`config.mk`:
```
export PLATFORM = ihp-sg13g2
export DESIGN_NAME = inst_fetch
export DESIGN_NICKNAME = d
export VERILOG_FILES = /design/src/rtl/cpu_pkg.sv /design/src/rtl/fetch_fifo.sv /design/src/rtl/inst_fetch.sv
export SDC_FILE = /design/constraint.sdc
export NUM_CORES = 1
export LEC_CHECK = 0
export ABC_AREA = 0
export ABC_CLOCK_PERIOD_IN_PS = 6180
export BUFFER_PORTS_ARGS = -buffer_cell sg13g2_buf_2
export CAP_MARGIN = 20
export CORE_UTILIZATION = 50
export DETAILED_ROUTE_END_ITERATION = 7
export HOLD_SLACK_MARGIN = 0.05
export PLACE_DENSITY_LB_ADDON = 0.3
export SYNTH_ARGS = -nofsm -noshare
export SYNTH_HDL_FRONTEND = slang
export SYNTH_SLANG_ARGS = --single-unit
```
`constraint.sdc`:
```
create_clock -name clk -period 6.18 [get_ports clk]
set_input_delay 0.618 -clock clk [delete_from_list [all_inputs] [get_ports clk]]
set_output_delay 0.618 -clock clk [all_outputs]
set_load 0.02 [all_outputs]
```
`src/rtl/cpu_pkg.sv`:
```
// Shared fetch-side definitions for the CPU front end.
//   fetch_state_t    : instruction fetch FSM encoding
//   RESET_PC_DEFAULT : default first fetch address after reset
//   PC_INC           : sequential fetch stride (one 32-bit word)
package cpu_pkg;

    typedef enum logic [1:0] {
        ST_IDLE = 2'd0,
        ST_WAIT = 2'd1,
        ST_DROP = 2'd2
    } fetch_state_t;

    localparam logic [31:0] RESET_PC_DEFAULT = 32'h0000_0000;
    localparam logic [31:0] PC_INC           = 32'd4;

endpackage

```
`src/rtl/fetch_fifo.sv`:
```
// Instruction buffer between fetch and decode: DEPTH entries of {PC, IR}
// (plus an address-error flag when FETCH_ADDR_ERR_EN is defined).
// Ports:
//   clk, rst            : clock, async active-high reset
//   flush               : empty the buffer; a same-cycle push lands in a fresh buffer
//   push, push_pc/ir/err: write one entry at the tail (caller guarantees room)
//   pop                 : retire the head entry
//   head_pc/ir/err      : head entry, combinational
//   count               : number of valid entries
module fetch_fifo #(
    parameter int DEPTH = 2,
    parameter int CW    = $clog2(DEPTH + 1)
) (
    input  logic          clk,
    input  logic          rst,
    input  logic          flush,
    input  logic          push,
    input  logic          pop,
    input  logic [31:0]   push_pc,
    input  logic [31:0]   push_ir,
`ifdef FETCH_ADDR_ERR_EN
    input  logic          push_err,
    output logic          head_err,
`endif
    output logic [31:0]   head_pc,
    output logic [31:0]   head_ir,
    output logic [CW-1:0] count
);

    localparam int            PW       = (DEPTH > 1) ? $clog2(DEPTH) : 1;
    localparam logic [PW-1:0] PTR_LAST = PW'(DEPTH - 1);
    localparam logic [PW-1:0] PTR_ONE  = PW'(1);
    localparam logic [CW-1:0] CNT_ONE  = CW'(1);

    logic [31:0]   pc_mem [DEPTH];
    logic [31:0]   ir_mem [DEPTH];
`ifdef FETCH_ADDR_ERR_EN
    logic          err_mem [DEPTH];
`endif
    logic [PW-1:0] head;
    logic [PW-1:0] tail;

    // Explicit wrap so non-power-of-two depths work.
    function automatic logic [PW-1:0] ptr_inc(input logic [PW-1:0] p);
        return (p == PTR_LAST) ? '0 : p + PTR_ONE;
    endfunction

    always_ff @(posedge clk or posedge rst) begin
        if (rst) begin
            head  <= '0;
            tail  <= '0;
            count <= '0;
            for (int i = 0; i < DEPTH; i++) begin
                pc_mem[i] <= '0;
                ir_mem[i] <= '0;
`ifdef FETCH_ADDR_ERR_EN
                err_mem[i] <= 1'b0;
`endif
            end
        end else if (flush) begin
            head <= '0;
            if (push) begin
                pc_mem[0] <= push_pc;
                ir_mem[0] <= push_ir;
`ifdef FETCH_ADDR_ERR_EN
                err_mem[0] <= push_err;
`endif
                tail  <= PTR_ONE;
                count <= CNT_ONE;
            end else begin
                tail  <= '0;
                count <= '0;
            end
        end else begin
            if (push) begin
                pc_mem[tail] <= push_pc;
                ir_mem[tail] <= push_ir;
`ifdef FETCH_ADDR_ERR_EN
                err_mem[tail] <= push_err;
`endif
                tail <= ptr_inc(tail);
            end
            if (pop) begin
                head <= ptr_inc(head);
            end
            if (push && !pop) begin
                count <= count + CNT_ONE;
            end else if (pop && !push) begin
                count <= count - CNT_ONE;
            end
        end
    end

    assign head_pc = pc_mem[head];
    assign head_ir = ir_mem[head];
`ifdef FETCH_ADDR_ERR_EN
    assign head_err = err_mem[head];
`endif

endmodule

```
`src/rtl/inst_fetch.sv`:
```
// Instruction fetch stage: issues single-outstanding word reads, buffers
// returned instructions and presents them to IF/ID with a valid/stall handshake.
// Optional feature macro: FETCH_ADDR_ERR_EN (misaligned redirect produces an
// error entry and halts fetch until the next redirect).
// Ports:
//   clk, rst                : clock, async active-high reset
//   redirect, redirect_pc   : flush and restart fetch at redirect_pc
//   stall                   : IF/ID does not accept this cycle
//   imem_req, imem_addr     : single-cycle read request and word address
//   imem_rvalid, imem_rdata : read response
//   valid_out, PC_out, IR_out, addr_err : presented instruction
//
// state   | meaning
// --------+----------------------------------------------
// ST_IDLE | no request outstanding
// ST_WAIT | one request outstanding, data will be kept
// ST_DROP | one request outstanding, data will be discarded
module inst_fetch
    import cpu_pkg::*;
#(
    parameter logic [31:0] RESET_PC = RESET_PC_DEFAULT,
    parameter int          DEPTH    = 2
) (
    input  logic        clk,
    input  logic        rst,
    input  logic        redirect,
    input  logic [31:0] redirect_pc,
    input  logic        stall,
    output logic        imem_req,
    output logic [31:0] imem_addr,
    input  logic        imem_rvalid,
    input  logic [31:0] imem_rdata,
    output logic        valid_out,
    output logic [31:0] PC_out,
    output logic [31:0] IR_out,
    output logic        addr_err
);

    localparam int          CW      = $clog2(DEPTH + 1);
    localparam logic [CW:0] DEPTH_W = (CW + 1)'(DEPTH);

    fetch_state_t  state, state_nxt;
    logic [31:0]   pc;
    logic [31:0]   req_pc;
    logic [CW-1:0] count;
    logic [CW:0]   count_next;
    logic          rsp_keep;
    logic          push;
    logic          pop;
    logic          fetch_ok;
    logic [31:0]   push_pc;
    logic [31:0]   push_ir;

    assign valid_out = (count != '0);
    assign pop       = valid_out && !stall && !redirect;
    assign rsp_keep  = (state == ST_WAIT) && imem_rvalid && !redirect;

`ifdef FETCH_ADDR_ERR_EN
    logic misalign;
    logic halt;
    logic push_err;
    logic head_err;

    assign misalign  = redirect && (redirect_pc[1:0] != 2'b00);
    assign push      = rsp_keep || misalign;
    assign push_pc   = misalign ? redirect_pc : req_pc;
    assign push_ir   = misalign ? 32'h0 : imem_rdata;
    assign push_err  = misalign;
    assign fetch_ok  = !halt;
    assign imem_addr = pc;
    assign addr_err  = valid_out && head_err;

    // A misaligned target parks fetch until software redirects again.
    always_ff @(posedge clk or posedge rst) begin
        if (rst) begin
            halt <= 1'b0;
        end else if (redirect) begin
            halt <= misalign;
        end
    end
`else
    assign push      = rsp_keep;
    assign push_pc   = req_pc;
    assign push_ir   = imem_rdata;
    assign fetch_ok  = 1'b1;
    assign imem_addr = {pc[31:2], 2'b00};
    assign addr_err  = 1'b0;
`endif

    assign count_next = {1'b0, count} + (CW + 1)'(push) - (CW + 1)'(pop);

    always_comb begin
        state_nxt = state;
        imem_req  = 1'b0;
        // Only request when the returning word is guaranteed a slot.
        if (!rst && !redirect && fetch_ok && (count_next < DEPTH_W) &&
            ((state == ST_IDLE) || ((state == ST_WAIT) && imem_rvalid))) begin
            imem_req = 1'b1;
        end
        unique case (state)
            ST_IDLE: begin
                if (imem_req) state_nxt = ST_WAIT;
            end
            ST_WAIT: begin
                if (redirect) begin
                    state_nxt = imem_rvalid ? ST_IDLE : ST_DROP;
                end else if (imem_rvalid) begin
                    state_nxt = imem_req ? ST_WAIT : ST_IDLE;
                end
            end
            ST_DROP: begin
                // The stale response retires the outstanding slot even if a
                // new redirect arrives with it; otherwise keep waiting.
                if (imem_rvalid) state_nxt = ST_IDLE;
            end
            default: state_nxt = ST_IDLE;
        endcase
    end

    always_ff @(posedge clk or posedge rst) begin
        if (rst) begin
            state  <= ST_IDLE;
            pc     <= RESET_PC;
            req_pc <= '0;
        end else begin
            state <= state_nxt;
            if (redirect) begin
                pc <= redirect_pc;
            end else if (imem_req) begin
                pc     <= pc + PC_INC;
                req_pc <= imem_addr;
            end
        end
    end

    fetch_fifo #(
        .DEPTH (DEPTH),
        .CW    (CW)
    ) u_fifo (
        .clk      (clk),
        .rst      (rst),
        .flush    (redirect),
        .push     (push),
        .pop      (pop),
        .push_pc  (push_pc),
        .push_ir  (push_ir),
`ifdef FETCH_ADDR_ERR_EN
        .push_err (push_err),
        .head_err (head_err),
`endif
        .head_pc  (PC_out),
        .head_ir  (IR_out),
        .count    (count)
    );

endmodule

```
Word-level counts from Yosys, hierarchy flattened
Cells that the tools add are included.
- register bits: 196
- bits of input ports: 69
- muxes and demuxes: 37
- add/subtract/negate cells: 7
- reductions and logical operators: 25
- magnitude comparators: 4
- equality and inequality tests: 5
- bitwise gates (word level): 3
- operators by type and width (cell ; number):
    2-to-1 mux 32 bit ; 13
    bitwise mux 64 bit ; 2
    2-to-1 mux 64 bit ; 2
    adder 32 x 3 -> 32 bit (second input constant) ; 1
    demux 32 bit (select 1 bit) ; 1
    2-to-1 mux 2 bit ; 8
    logical AND 1 bit ; 10
    2-to-1 mux 1 bit ; 10
    nonzero test 2 bit ; 4
    case mux 2 bit (3 select lines) ; 1
    zero test 1 bit ; 5
    greater-or-equal comparator 2 bit (second input constant) ; 2
    inequality test 2 bit (second input constant) ; 2
    inverter 1 -> 2 bit ; 2
    AND reduction 2 bit ; 2
    adder 2 x 1 -> 3 bit ; 1
    less-than comparator 3 x 2 -> 1 bit (second input constant) ; 1
    inequality test 3 bit (second input constant) ; 1
    AND reduction 3 bit ; 1
    nonzero test 3 bit ; 1
    subtractor 3 x 1 -> 3 bit ; 1
    adder 1 bit (second input constant) ; 2
    adder 2 x 1 -> 2 bit (second input constant) ; 1
    equality test 2 x 1 -> 1 bit (second input constant) ; 1
    other kinds (6) ; 6

Logic depth before layout (Yosys ltp)
Gate-level depths: netlist of run 1.
- word-level depth: 13
- gate-level depth with buffers: 10
- depth with buffers taken out: 7

By module
Synthesis of run 1 repeated with hierarchy kept, for this count alone.
- cells, all modules: 699
- area, all modules: 16337.6 µm²
- by module, submodules not included (module ; cells each ; area an instance (µm²) ; instances):
    fetch_fifo ; 362 ; 10668.6 ; 1
    inst_fetch ; 337 ; 5668.9 ; 1

Least setup slack after synthesis of run 1
OpenSTA, ideal clock, no wires.
- path type: input to output
- start point: input redirect
- end point: output imem_req
- path buffers: 4
- arrival time: 1.414 ns
- setup slack: 4.148 ns
- cell stages on the path: 8
- required time: 5.562 ns
- cell sequence: buf_2 > nor3_1 > o21ai_1 > a21o_1 > buf_4 > inv_2 > buf_2 > buf_2
- word-level cells in the longest chain between the ends: 8
- ends and longest elaborated chain (item ; RTL line ; source):
    from (decl) ; inst_fetch.sv:26 ; input logic redirect,
    zero test 1 bit (*) ; inst_fetch.sv:55, inst_fetch.sv:56, inst_fetch.sv:96 ;
    logical AND 1 bit ; inst_fetch.sv:56 ; assign rsp_keep = (state == ST_WAIT) && imem_rvalid && !redirect;
    adder 2 x 1 -> 3 bit ; inst_fetch.sv:90 ; assign count_next = {1'b0, count} + (CW + 1)'(push) - (CW + 1)'(pop);
    subtractor 3 x 1 -> 3 bit ; inst_fetch.sv:90 ;
    less-than comparator 3 x 2 -> 1 bit ; inst_fetch.sv:96 ; if (!rst && !redirect && fetch_ok && (count_next < DEPTH_W) &&
    logical AND 1 bit (*) (2 in series) ; inst_fetch.sv:96 ;
    2-to-1 mux 1 bit (*) ; inst_fetch.sv:96 ;
    to (decl) ; inst_fetch.sv:29 ; output logic imem_req,
Every way passes the cells marked *; elsewhere a longest branch is shown, timed or not.

Worst setup path after layout of run 1
- start point: input imem_rvalid
- end point: register u_fifo.ir_mem[4] (netlist name)
- word-level cells in the longest chain between the ends: 3
- ends and longest elaborated chain (item ; RTL line ; source):
    from (decl) ; inst_fetch.sv:31 ; input logic imem_rvalid,
    logical AND 1 bit (2 in series) ; inst_fetch.sv:56 ;
    AND reduction 2 bit (no line) ; - ;
    to (signal, indexed assignment) ; fetch_fifo.sv:77 ; ir_mem[tail] <= push_ir;
    to (decl) ; fetch_fifo.sv:36 ; logic [31:0] ir_mem [DEPTH];
Every way passes these cells.
A chain may end at the register's enable or synchronous reset.

==> reports/results.txt, run 1 <==
CP Data Arrival Time = 2.78 ns
Routed WL = 29370 um
total congestion overflow = 0
worst-skew pair later-pin latency = 0.37 ns
Worst Path Buf+Inv = 4
gr usage total = 8.699%
non-filler instance count after layout = 916
R2R depth = 6
largest net degree at the start of global routing = 17
worst hold endpoint = push_pc[31]
Seq/Total Area, Yosys = 59.80%
Psw = 785.5 uW
global-route wire length before repair = 45350 um
root buf cell = buf_8
Hold Crit Start = push_pc[31]
power density cells = 210.9 nW/um2
final net count = 985
DRT Metal2 WL = 15020 um
total setup buffers inserted after CTS = 0
worst-margin pin slew = 0.8644 ns
unrepaired setup endpoints after global routing = no
htree depth = 5
CP max stage delay = 0.74 ns
fmax = 0.3947 GHz
DR WL/cell = 32.07 um
Flop pwr share = 55.4%
ANT nets after route = 0
cells after synthesis = 673
Slowest cell on crit path = nor3_1
Post-CTS Resized = 0
most common cell after layout, fill and taps aside = mux2_1
Syn-to-layout area delta = 20.38%
core footprint = 30630 um2
critical-path maximum fanout = 8
crit path cell chain = buf_2, nand3b_1, nor3_1, buf_1, buf_1, buf_1, mux2_1
Via density = 6.493
initial antenna violation count = 0
max-fanout violation count = 1
cell family with the largest share of critical-path delay = simple AND/OR/NAND/NOR gates
Worst IR Drop VDD = 2234 uV
Netlist cell types = 28
worst endpoint required time = 6.43 ns
post-DP HPWL = 22550 um
failing checks = fanout limit
full die area = 44710 um2
Metal3 wire len = 13500 um
# Max-Cap Violations = 0
placed cells = 865
Worst Hold Class = register to register
via count = 5948
initial DRC count = 328
CTS buffer count = 49
CP most frequent cell = buf_1
Max Buffers Root-to-Sink = 3
Critical Path End Type = register
Reg2Reg Setup Slack = 3.75 ns
Final Wtd Congestion = 0.5660
Hold WS = 0.2969 ns
max-slew violation count = 0
die height = 211.4 um
most frequent cells in the layout = mux2_1 (212), dfrbpq_1 (190), buf_2 (160), buf_1 (79), nand2_1 (39)
status = complete, but fails checks
Syn Area/Cell = 23.13 um2
Sw Ratio = 19.88%
Reg2Reg Launch Point = state[1]
cell area after layout = 18740 um2
register bit total from synthesis = 190
clock sinks = 190
Pint = 3.165 mW
Critical Setup Path Class = input port to register
initial core utilization = 50.82%
critical path startpoint category = input port
Clock Skew = 0.004841 ns
Pre-antenna DRT Iters = 4
Ports = 168
Synth warnings = 1
Fill cells = 1458
WHS Path Cells = 2
Ant. Diodes = 0
die width = 211.4 um
multi-input logic area = 5764 um2
TritonCTS clock tree = done
Post-CTS Hold Buffers = 0
Storage cell area = 9308 um2
WL Metal4 = 844 um
proportion of layout cells with a drive suffix above 1 = 23.14%
Hold Violations, Final = 0
headroom to the max-slew limit = 65.53%
vias in the first global route = 6396
# Taps = 0
# setup viols final = 0
Lkg Pwr = 888.4 nW
residual DRC count = 0
# port buffers = 160
clk slew on worst S/H paths = 0.03 ns
post-route minimum period = 2.533 ns
Crit Reg-Reg Endpoint = u_fifo.ir_mem[4]
combinational power share = 15.7%
TNS Setup = 0 ns
area after detailed placement = 17220 um2
Rows = 46
Clock power frac = 28.9%
fin crit share = 40.99%
Netlist Area Pre-Place = 15570 um2
## layout make-up
cell class,instances,share of cell area [%]
flip-flops and latches,190,49.68
multi-input cells,415,30.76
repair buffers,239,10.81
clock buffers,49,8.028
inverters,16,0.4745
tie cells,5,0.1937
clock inverters,2,0.05810
## kinds of logic after synthesis
family	count (synthesis)	share of synthesized area, %
xor gates and xnor gates	15	1.399
muxes	212	24.71
DFF	190	59.80
buffers and inverters	67	3.124
and+or+nand+nor	122	6.901
other	1	0.04663
AOI/OAI and AO/OA	66	4.018
## worst max path at each step
stage,startpoint,endpoint,slack (ns),depth (start not counted)
2_1_floorplan,rst,pc[10],2.13,1
3_3_place_gp,imem_rvalid,u_fifo.ir_mem[7],3.29,7
3_5_place_dp,imem_rvalid,u_fifo.ir_mem[11],3.21,7
4_1_cts,u_fifo.head,IR_out[6],3.59,6
5_1_grt,imem_rvalid,u_fifo.ir_mem[4],3.46,7
6_report,imem_rvalid,u_fifo.ir_mem[4],3.65,7
## per-stage QoR
stage	utilization (%)	power (mW)	setup slack, ns
floorplan	-	2.588	2.130
global placement	56.23	2.807	3.292
global route	61.17	4.088	3.457
detailed placement	56.23	2.831	3.210
CTS	61.17	3.978	3.587
finish	61.17	3.952	3.647
## cell usage after synthesis
cell / count / area (um2)
nor4_1: 4 / 43.55
nor2_2: 2 / 21.77
nor2b_1: 4 / 36.29
buf_4: 1 / 14.52
xnor2_1: 5 / 72.58
and3_1: 3 / 38.10
buf_1: 39 / 283.0
buf_2: 11 / 99.79
nor3_1: 8 / 72.58
xor2_1: 10 / 145.2
nand3b_1: 1 / 12.70
nor2_1: 18 / 130.6
nand2_1: 39 / 283.0
tielo: 1 / 7.258
nand3_1: 15 / 136.1
and2_1: 4 / 36.29
o21ai_1: 37 / 335.7
a21oi_1: 15 / 136.1
dfrbpq_1: 190 / 9308
inv_2: 1 / 7.258
nand4_1: 10 / 108.9
mux2_1: 212 / 3847
a21o_1: 1 / 12.70
or2_1: 2 / 18.14
and4_1: 5 / 72.58
inv_1: 15 / 81.65
a22oi_1: 13 / 141.0
nand2b_1: 7 / 63.50
## per-layer routing
| layer | global-route usage [%] | vias to the layer above | part of all wire [%] |
|---|---|---|---|
| Metal5 | 0 | - | 0 |
| Metal4 | 0.1384 | 0 | 2.9 |
| Metal3 | 14.01 | 123 | 46 |
| Metal2 | 21.42 | 2816 | 51 |
| Metal1 | - | 3009 | - |
## power by group through the flow
stage	registers, mW	logic [mW]	clock network [mW]
floorplan	2.19	0.402	0
global placement	2.19	0.619	0
detailed placement	2.20	0.627	0
CTS	2.19	0.633	1.15
global route	2.21	0.671	1.20
finish	2.19	0.621	1.14
## state kept, by name, indices dropped and copies added (netlist names)
signal	flops
u_fifo.count	2
push_pc	30
u_fifo.tail	1
u_fifo.head	1
state	2
pc	30
u_fifo.pc_mem	60
u_fifo.ir_mem	64
## worst min-delay path: stages (launching register included)
cell and delay (ns):
dfrbpq_1 0.18, nand2_1 0.04, o21ai_1 0.04
(Power assumes the default switching activity.)
==> run 2: changes to the inputs <==
ABC_AREA = 1   (was 0)
ABC_CLOCK_PERIOD_IN_PS = 2400   (was 6180)
clock period = 2.4 ns   (was 6.18 ns; I/O delays follow)
==> reports/results.txt, run 2 <==
critical path startpoint category = register
top cells by count, synth = dfrbpq_1 (190), nand2_1 (122), o21ai_1 (109)
worst-skew pair later-pin latency = 0.37 ns
max-fanout violation count = 1
global-route wire length before repair = 46360 um
clk slew on worst S/H paths = 0.03 ns
gr usage total = 8.710%
Slowest cell on crit path = dfrbpq_1
# Max-Cap Violations = 0
Biggest register = u_fifo.ir_mem
final net count = 1271
Netlist Area Pre-Place = 15580 um2
DRT Metal2 WL = 14860 um
Worst IR Drop VDD = 4763 uV
Largest register FFs = 64
failing checks = fanout limit
synth top area cells = dfrbpq_1 (60%), mux2_1 (7.2%), o21ai_1 (6.3%)
Fill cells = 1520
max-slew violation count = 0
CP Data Arrival Time = 2.51 ns
Synth area leader = dfrbpq_1
CP max stage delay = 0.21 ns
Via density = 5.720
CTS buffer count = 49
initial antenna violation count = 0
Ports = 168
unrepaired setup endpoints after global routing = yes
combinational power share = 22.7%
Hold Violations, Final = 0
most frequent cells in the layout = dfrbpq_1 (190), buf_2 (168), nand2_1 (122), buf_1 (111), o21ai_1 (109)
# port buffers = 160
vias in the first global route = 7407
status = complete, but fails checks
Lkg Pwr = 827.8 nW
Netlist cell types = 26
# setup viols final = 0
TritonCTS clock tree = done
post-route minimum period = 2.263 ns
Rows = 46
Final Wtd Congestion = 0.5569
residual DRC count = 0
Worst Path Buf+Inv = 2
Psw = 2.870 mW
Metal3 wire len = 14020 um
cells after synthesis = 891
ANT nets after route = 0
WL Metal4 = 297 um
worst-margin pin slew = 0.5308 ns
Max Buffers Root-to-Sink = 3
Syn Area/Cell = 17.49 um2
fmax = 0.4419 GHz
Clock Skew = 0.004257 ns
most common cell after layout, fill and taps aside = dfrbpq_1
critical-path maximum fanout = 5
CP most frequent cell = nor3_2
clock sinks = 190
Critical Path End Type = register
Pint = 9.073 mW
DR WL/cell = 24.28 um
Flop pwr share = 52.9%
post-DP HPWL = 22360 um
worst endpoint required time = 2.65 ns
full die area = 44750 um2
share of the synthesized area in the top cell type = 59.73%
TNS Setup = 0 ns
via count = 6876
fin crit share = 94.28%
die width = 211.5 um
register bit total from synthesis = 190
power density cells = 608.5 nW/um2
root buf cell = buf_8
total congestion overflow = 0
core footprint = 30630 um2
Worst Hold Class = input port to register
Pre-antenna DRT Iters = 5
Ant. Diodes = 0
Largest regs = u_fifo.ir_mem (64), u_fifo.pc_mem (60)
Critical Setup Path Class = register to register
headroom to the max-slew limit = 78.83%
Clock power frac = 24.4%
proportion of layout cells with a drive suffix above 1 = 19.30%
crit path cell chain = nand2_2, nor3_2, nand4_1, nor3_2, nand4_1, buf_2, nor3_2, nand4_1, nor3_2, nand3_1, buf_4, nor2_2, nand3_1, nand2_1, nand3_1, nand2_1
most frequent cell after synthesis = dfrbpq_1
Routed WL = 29180 um
largest net degree at the start of global routing = 17
Sw Ratio = 24.03%
htree depth = 5
main flop type after synthesis = dfrbpq_1
cell family with the largest share of critical-path delay = simple AND/OR/NAND/NOR gates
# Taps = 0
Synth warnings = 1
Seq/Total Area, Yosys = 59.73%
total power = 11.94 mW
initial core utilization = 50.88%
initial DRC count = 246
Syn-to-layout area delta = 25.96%
die height = 211.5 um
==> run 2: power groups by stage <==
| stage | Combinational, mW | Sequential, mW | Clock (mW) |
|---|---|---|---|
| 2_1_floorplan | 1.72 | 6.28 | 0 |
| 3_3_place_gp | 2.66 | 6.32 | 0 |
| 3_5_place_dp | 2.71 | 6.35 | 0 |
| 4_1_cts | 2.76 | 6.32 | 2.96 |
| 5_1_grt | 3.02 | 6.41 | 3.09 |
| 6_report | 2.72 | 6.31 | 2.92 |
==> run 2: per-layer routing <==
| layer | global-route usage (%) | vias to the layer above | share of wire (%) |
|---|---|---|---|
| Metal5 | 0 | - | 0.024 |
| Metal1 | - | 3700 | - |
| Metal3 | 15.02 | 54 | 48 |
| Metal4 | 0 | 4 | 1.0 |
| Metal2 | 20.31 | 3118 | 51 |
==> run 2: repair_timing <==
action / in CTS / in global routing
setup buffers: 0 / 11
hold buffers: 33 / 0
gates resized for setup: 0 / 1
endpoints found under the setup margin: 0 / 10
endpoints found under the hold margin: 54 / 0
==> run 2: kinds of logic (layout without fill, tap and decap cells) <==
kind of cell | count (synthesis) | in the layout | share of synthesized area [%]
buf+inv | 156 | 463 | 6.311
compound gates | 217 | 217 | 12.98
flops | 190 | 190 | 59.73
other cells | 1 | 5 | 0.04657
simple gates | 254 | 254 | 12.69
mux | 62 | 62 | 7.219
xor+xnor | 11 | 11 | 1.025
==> run 2: path summary, 6_finish.rpt <==
path / from / to / slack [ns] / depth (start not counted)
min in group asynchronous: rst / pc[31] / 0.11 / 2
max in group asynchronous: rst / u_fifo.ir_mem[58] / 1.15 / 7
worst max register to register: pc[3] / pc[29] / 0.14 / 16
worst min register to register: u_fifo.ir_mem[50] / u_fifo.ir_mem[50] / 0.29 / 2
worst max-delay path: pc[3] / pc[29] / 0.14 / 16
worst min-delay path: imem_rdata[20] / u_fifo.ir_mem[20] / 0.07 / 3
==> run 2: metrics by stage <==
stage	util [%]	cell area [um2]	setup slack, ns	hold WS, ns	cells
after floorplan	-	15620	0.1681	0.2676	895
after global placement	57.08	17490	0.1691	0.2765	1107
after detailed placement	57.08	17490	0.06460	0.2811	1107
after CTS	63.79	19540	0.04116	0.05139	1191
after global routing	64.09	19630	-0.06779	0.05174	1202
final	64.09	19630	0.1372	0.06887	1202
==> run 2: cell type report <==
cell class	count	area, um2	area share [%]
clock buffers	49	1504	7.662
flip-flops and latches	190	9308	47.42
tie cells	5	36.29	0.1849
repair buffers	316	2954	15.05
inverters	96	531.6	2.708
clock inverters	2	10.89	0.05546
multi-input cells	544	5285	26.92
==> run 2: worst reg2reg max path: cells and delay by family, from the launching register on <==
kind          cells  stage delay [ns]
simple gates     14             1.70
buf+inv           2             0.23
flops             1             0.21
==> run 3: changes to the inputs <==
--- a/config.mk
+++ b/config.mk
@@ -10,5 +10,5 @@
 export BUFFER_PORTS_ARGS = -buffer_cell sg13g2_buf_2
 export CAP_MARGIN = 20
-export CORE_UTILIZATION = 50
+export CORE_UTILIZATION = 56
 export DETAILED_ROUTE_END_ITERATION = 7
 export HOLD_SLACK_MARGIN = 0.05
==> constraint.sdc (replaced) <==
create_clock -name clk -period 2.4 [get_ports clk]
set_input_delay 0 -clock clk [delete_from_list [all_inputs] [get_ports clk]]
set_output_delay 0 -clock clk [all_outputs]
set_load 0.02 [all_outputs]
==> reports/results.txt, run 3 (synthesized netlist as in run 2, its figures left out) <==
Fill cells = 1112
Largest register FFs = 64
Pre-antenna DRT Iters = 4
fin crit share = 93.41%
Ant. Diodes = 0
R2R depth = 16
die height = 201.8 um
Hold Crit Start = imem_rdata[29]
Slowest cell on crit path = dfrbpq_1
largest net degree at the start of global routing = 17
TritonCTS clock tree = done
worst-skew pair later-pin latency = 0.37 ns
initial antenna violation count = 0
Reg2Reg Launch Point = pc[3]
Max Buffers Root-to-Sink = 3
cell area after layout = 20090 um2
CTS buffer count = 49
Critical Path End Type = register
Post-CTS Resized = 0
cell family with the largest share of critical-path delay = simple AND/OR/NAND/NOR gates
vias in the first global route = 7420
proportion of layout cells with a drive suffix above 1 = 18.02%
CP most frequent cell = nor3_2
Metal3 wire len = 14470 um
post-route minimum period = 2.242 ns
Routed WL = 31680 um
critical-path maximum fanout = 5
most frequent cells in the layout = dfrbpq_1 (190), buf_2 (162), nand2_1 (122), buf_1 (116), o21ai_1 (109)
max-fanout violation count = 1
Critical Setup Path Class = register to register
htree depth = 5
fin util = 74.22%
total congestion overflow = 0
Final Wtd Congestion = 0.5680
CP Data Arrival Time = 2.49 ns
Rows = 43
Clock Skew = 0.005944 ns
power density cells = 600.8 nW/um2
post-DP HPWL = 22450 um
gr usage total = 10.23%
DRT Metal2 WL = 16370 um
Via density = 5.882
worst endpoint required time = 2.65 ns
Worst Hold Class = input port to register
Reg2Reg Setup Slack = 0.16 ns
Worst IR Drop VDD = 10920 uV
die width = 201.8 um
residual DRC count = 0
status = complete, but fails checks
max-slew violation count = 0
initial core utilization = 57.56%
ANT nets after route = 0
Crit Reg-Reg Endpoint = pc[31]
failing checks = fanout limit
# port buffers = 160
final net count = 1301
crit path cell chain = nand2_2, nor3_2, nand4_1, nor3_2, nand4_1, nor3_2, nand4_1, nor3_2, nand3_1, buf_2, buf_1, nor3_2, nand2_1, nand2_1, nand3_1, nand2_1
Worst Path Buf+Inv = 2
headroom to the max-slew limit = 79.93%
initial DRC count = 427
most common cell after layout, fill and taps aside = dfrbpq_1
root buf cell = buf_8
area after detailed placement = 17420 um2
DR WL/cell = 25.71 um
WL Metal4 = 832 um
fmax = 0.4461 GHz
critical path startpoint category = register
clk slew on worst S/H paths = 0.03 ns
via count = 7247
# setup viols final = 0
WHS Path Cells = 4
core footprint = 27070 um2
CP max stage delay = 0.21 ns
Largest regs = u_fifo.ir_mem (64), u_fifo.pc_mem (60)
# Taps = 0
Hold Violations, Final = 0
full die area = 40730 um2
worst hold endpoint = u_fifo.ir_mem[29]
# Max-Cap Violations = 0
Hold WS = 0.1928 ns
global-route wire length before repair = 48840 um
clock sinks = 190
Ports = 168
Lkg Pwr = 607.8 nW
Syn-to-layout area delta = 28.94%
Biggest register = u_fifo.ir_mem
worst-margin pin slew = 0.5034 ns
-- run 3: worst max-delay path by stage --
stage          startpoint  endpoint  slack (ns)  cells past startpoint
4_1_cts             pc[2]    pc[29]        0.07                     14
6_report            pc[3]    pc[31]        0.16                     16
3_3_place_gp        pc[3]    pc[29]        0.11                     14
2_1_floorplan       pc[3]    pc[29]        0.17                     15
5_1_grt             pc[2]    pc[31]       -0.02                     16
3_5_place_dp        pc[4]    pc[29]        0.01                     14
-- run 3: stage by stage --
stage          instances  power, mW  setup TNS (ns)  worst slack (ns)
6_report            1232      12.07               0            0.1581
5_1_grt             1232      12.60        -0.04762          -0.02365
3_3_place_gp        1105      8.988               0            0.1077
4_1_cts             1224      12.10               0           0.07194
3_5_place_dp        1105      9.069               0           0.01234
2_1_floorplan        895      8.001               0            0.1681
-- run 3: area by class of cell --
cell class	instances	area (um2)	share of cell area, %
clock buffer	49	1504	7.485
clock inverter	2	10.89	0.05418
inverter	96	529.8	2.637
multi-input combinational	544	5285	26.30
sequential	190	9308	46.32
tie	5	36.29	0.1806
timing repair buffer	346	3420	17.02
-- run 3: timing repair --
item | CTS | global route
hold endpoints to repair | 103 | 0
hold buffers | 67 | 0
pin swaps | 2 | 3
setup buffers | 1 | 8
setup endpoints to repair | 1 | 8
-- run 3: routing by layer --
layer | GRT usage (%) | share of wire, %
Metal2 | 25.29 | 52
Metal3 | 16.46 | 46
Metal4 | 0.1515 | 2.6
Metal5 | 0 | 0
-- run 3: where the power goes --
group | switching, mW | internal, mW
Clock | 0.944 | 1.98
Sequential | 0.446 | 5.90
Combinational | 1.58 | 1.23
-- run 3: worst min-delay path, delay by kind of cell --
kind | cells | cell delay [ns]
buffers and inverters | 3 | 0.47
AOI/OAI and AO/OA | 1 | 0.05
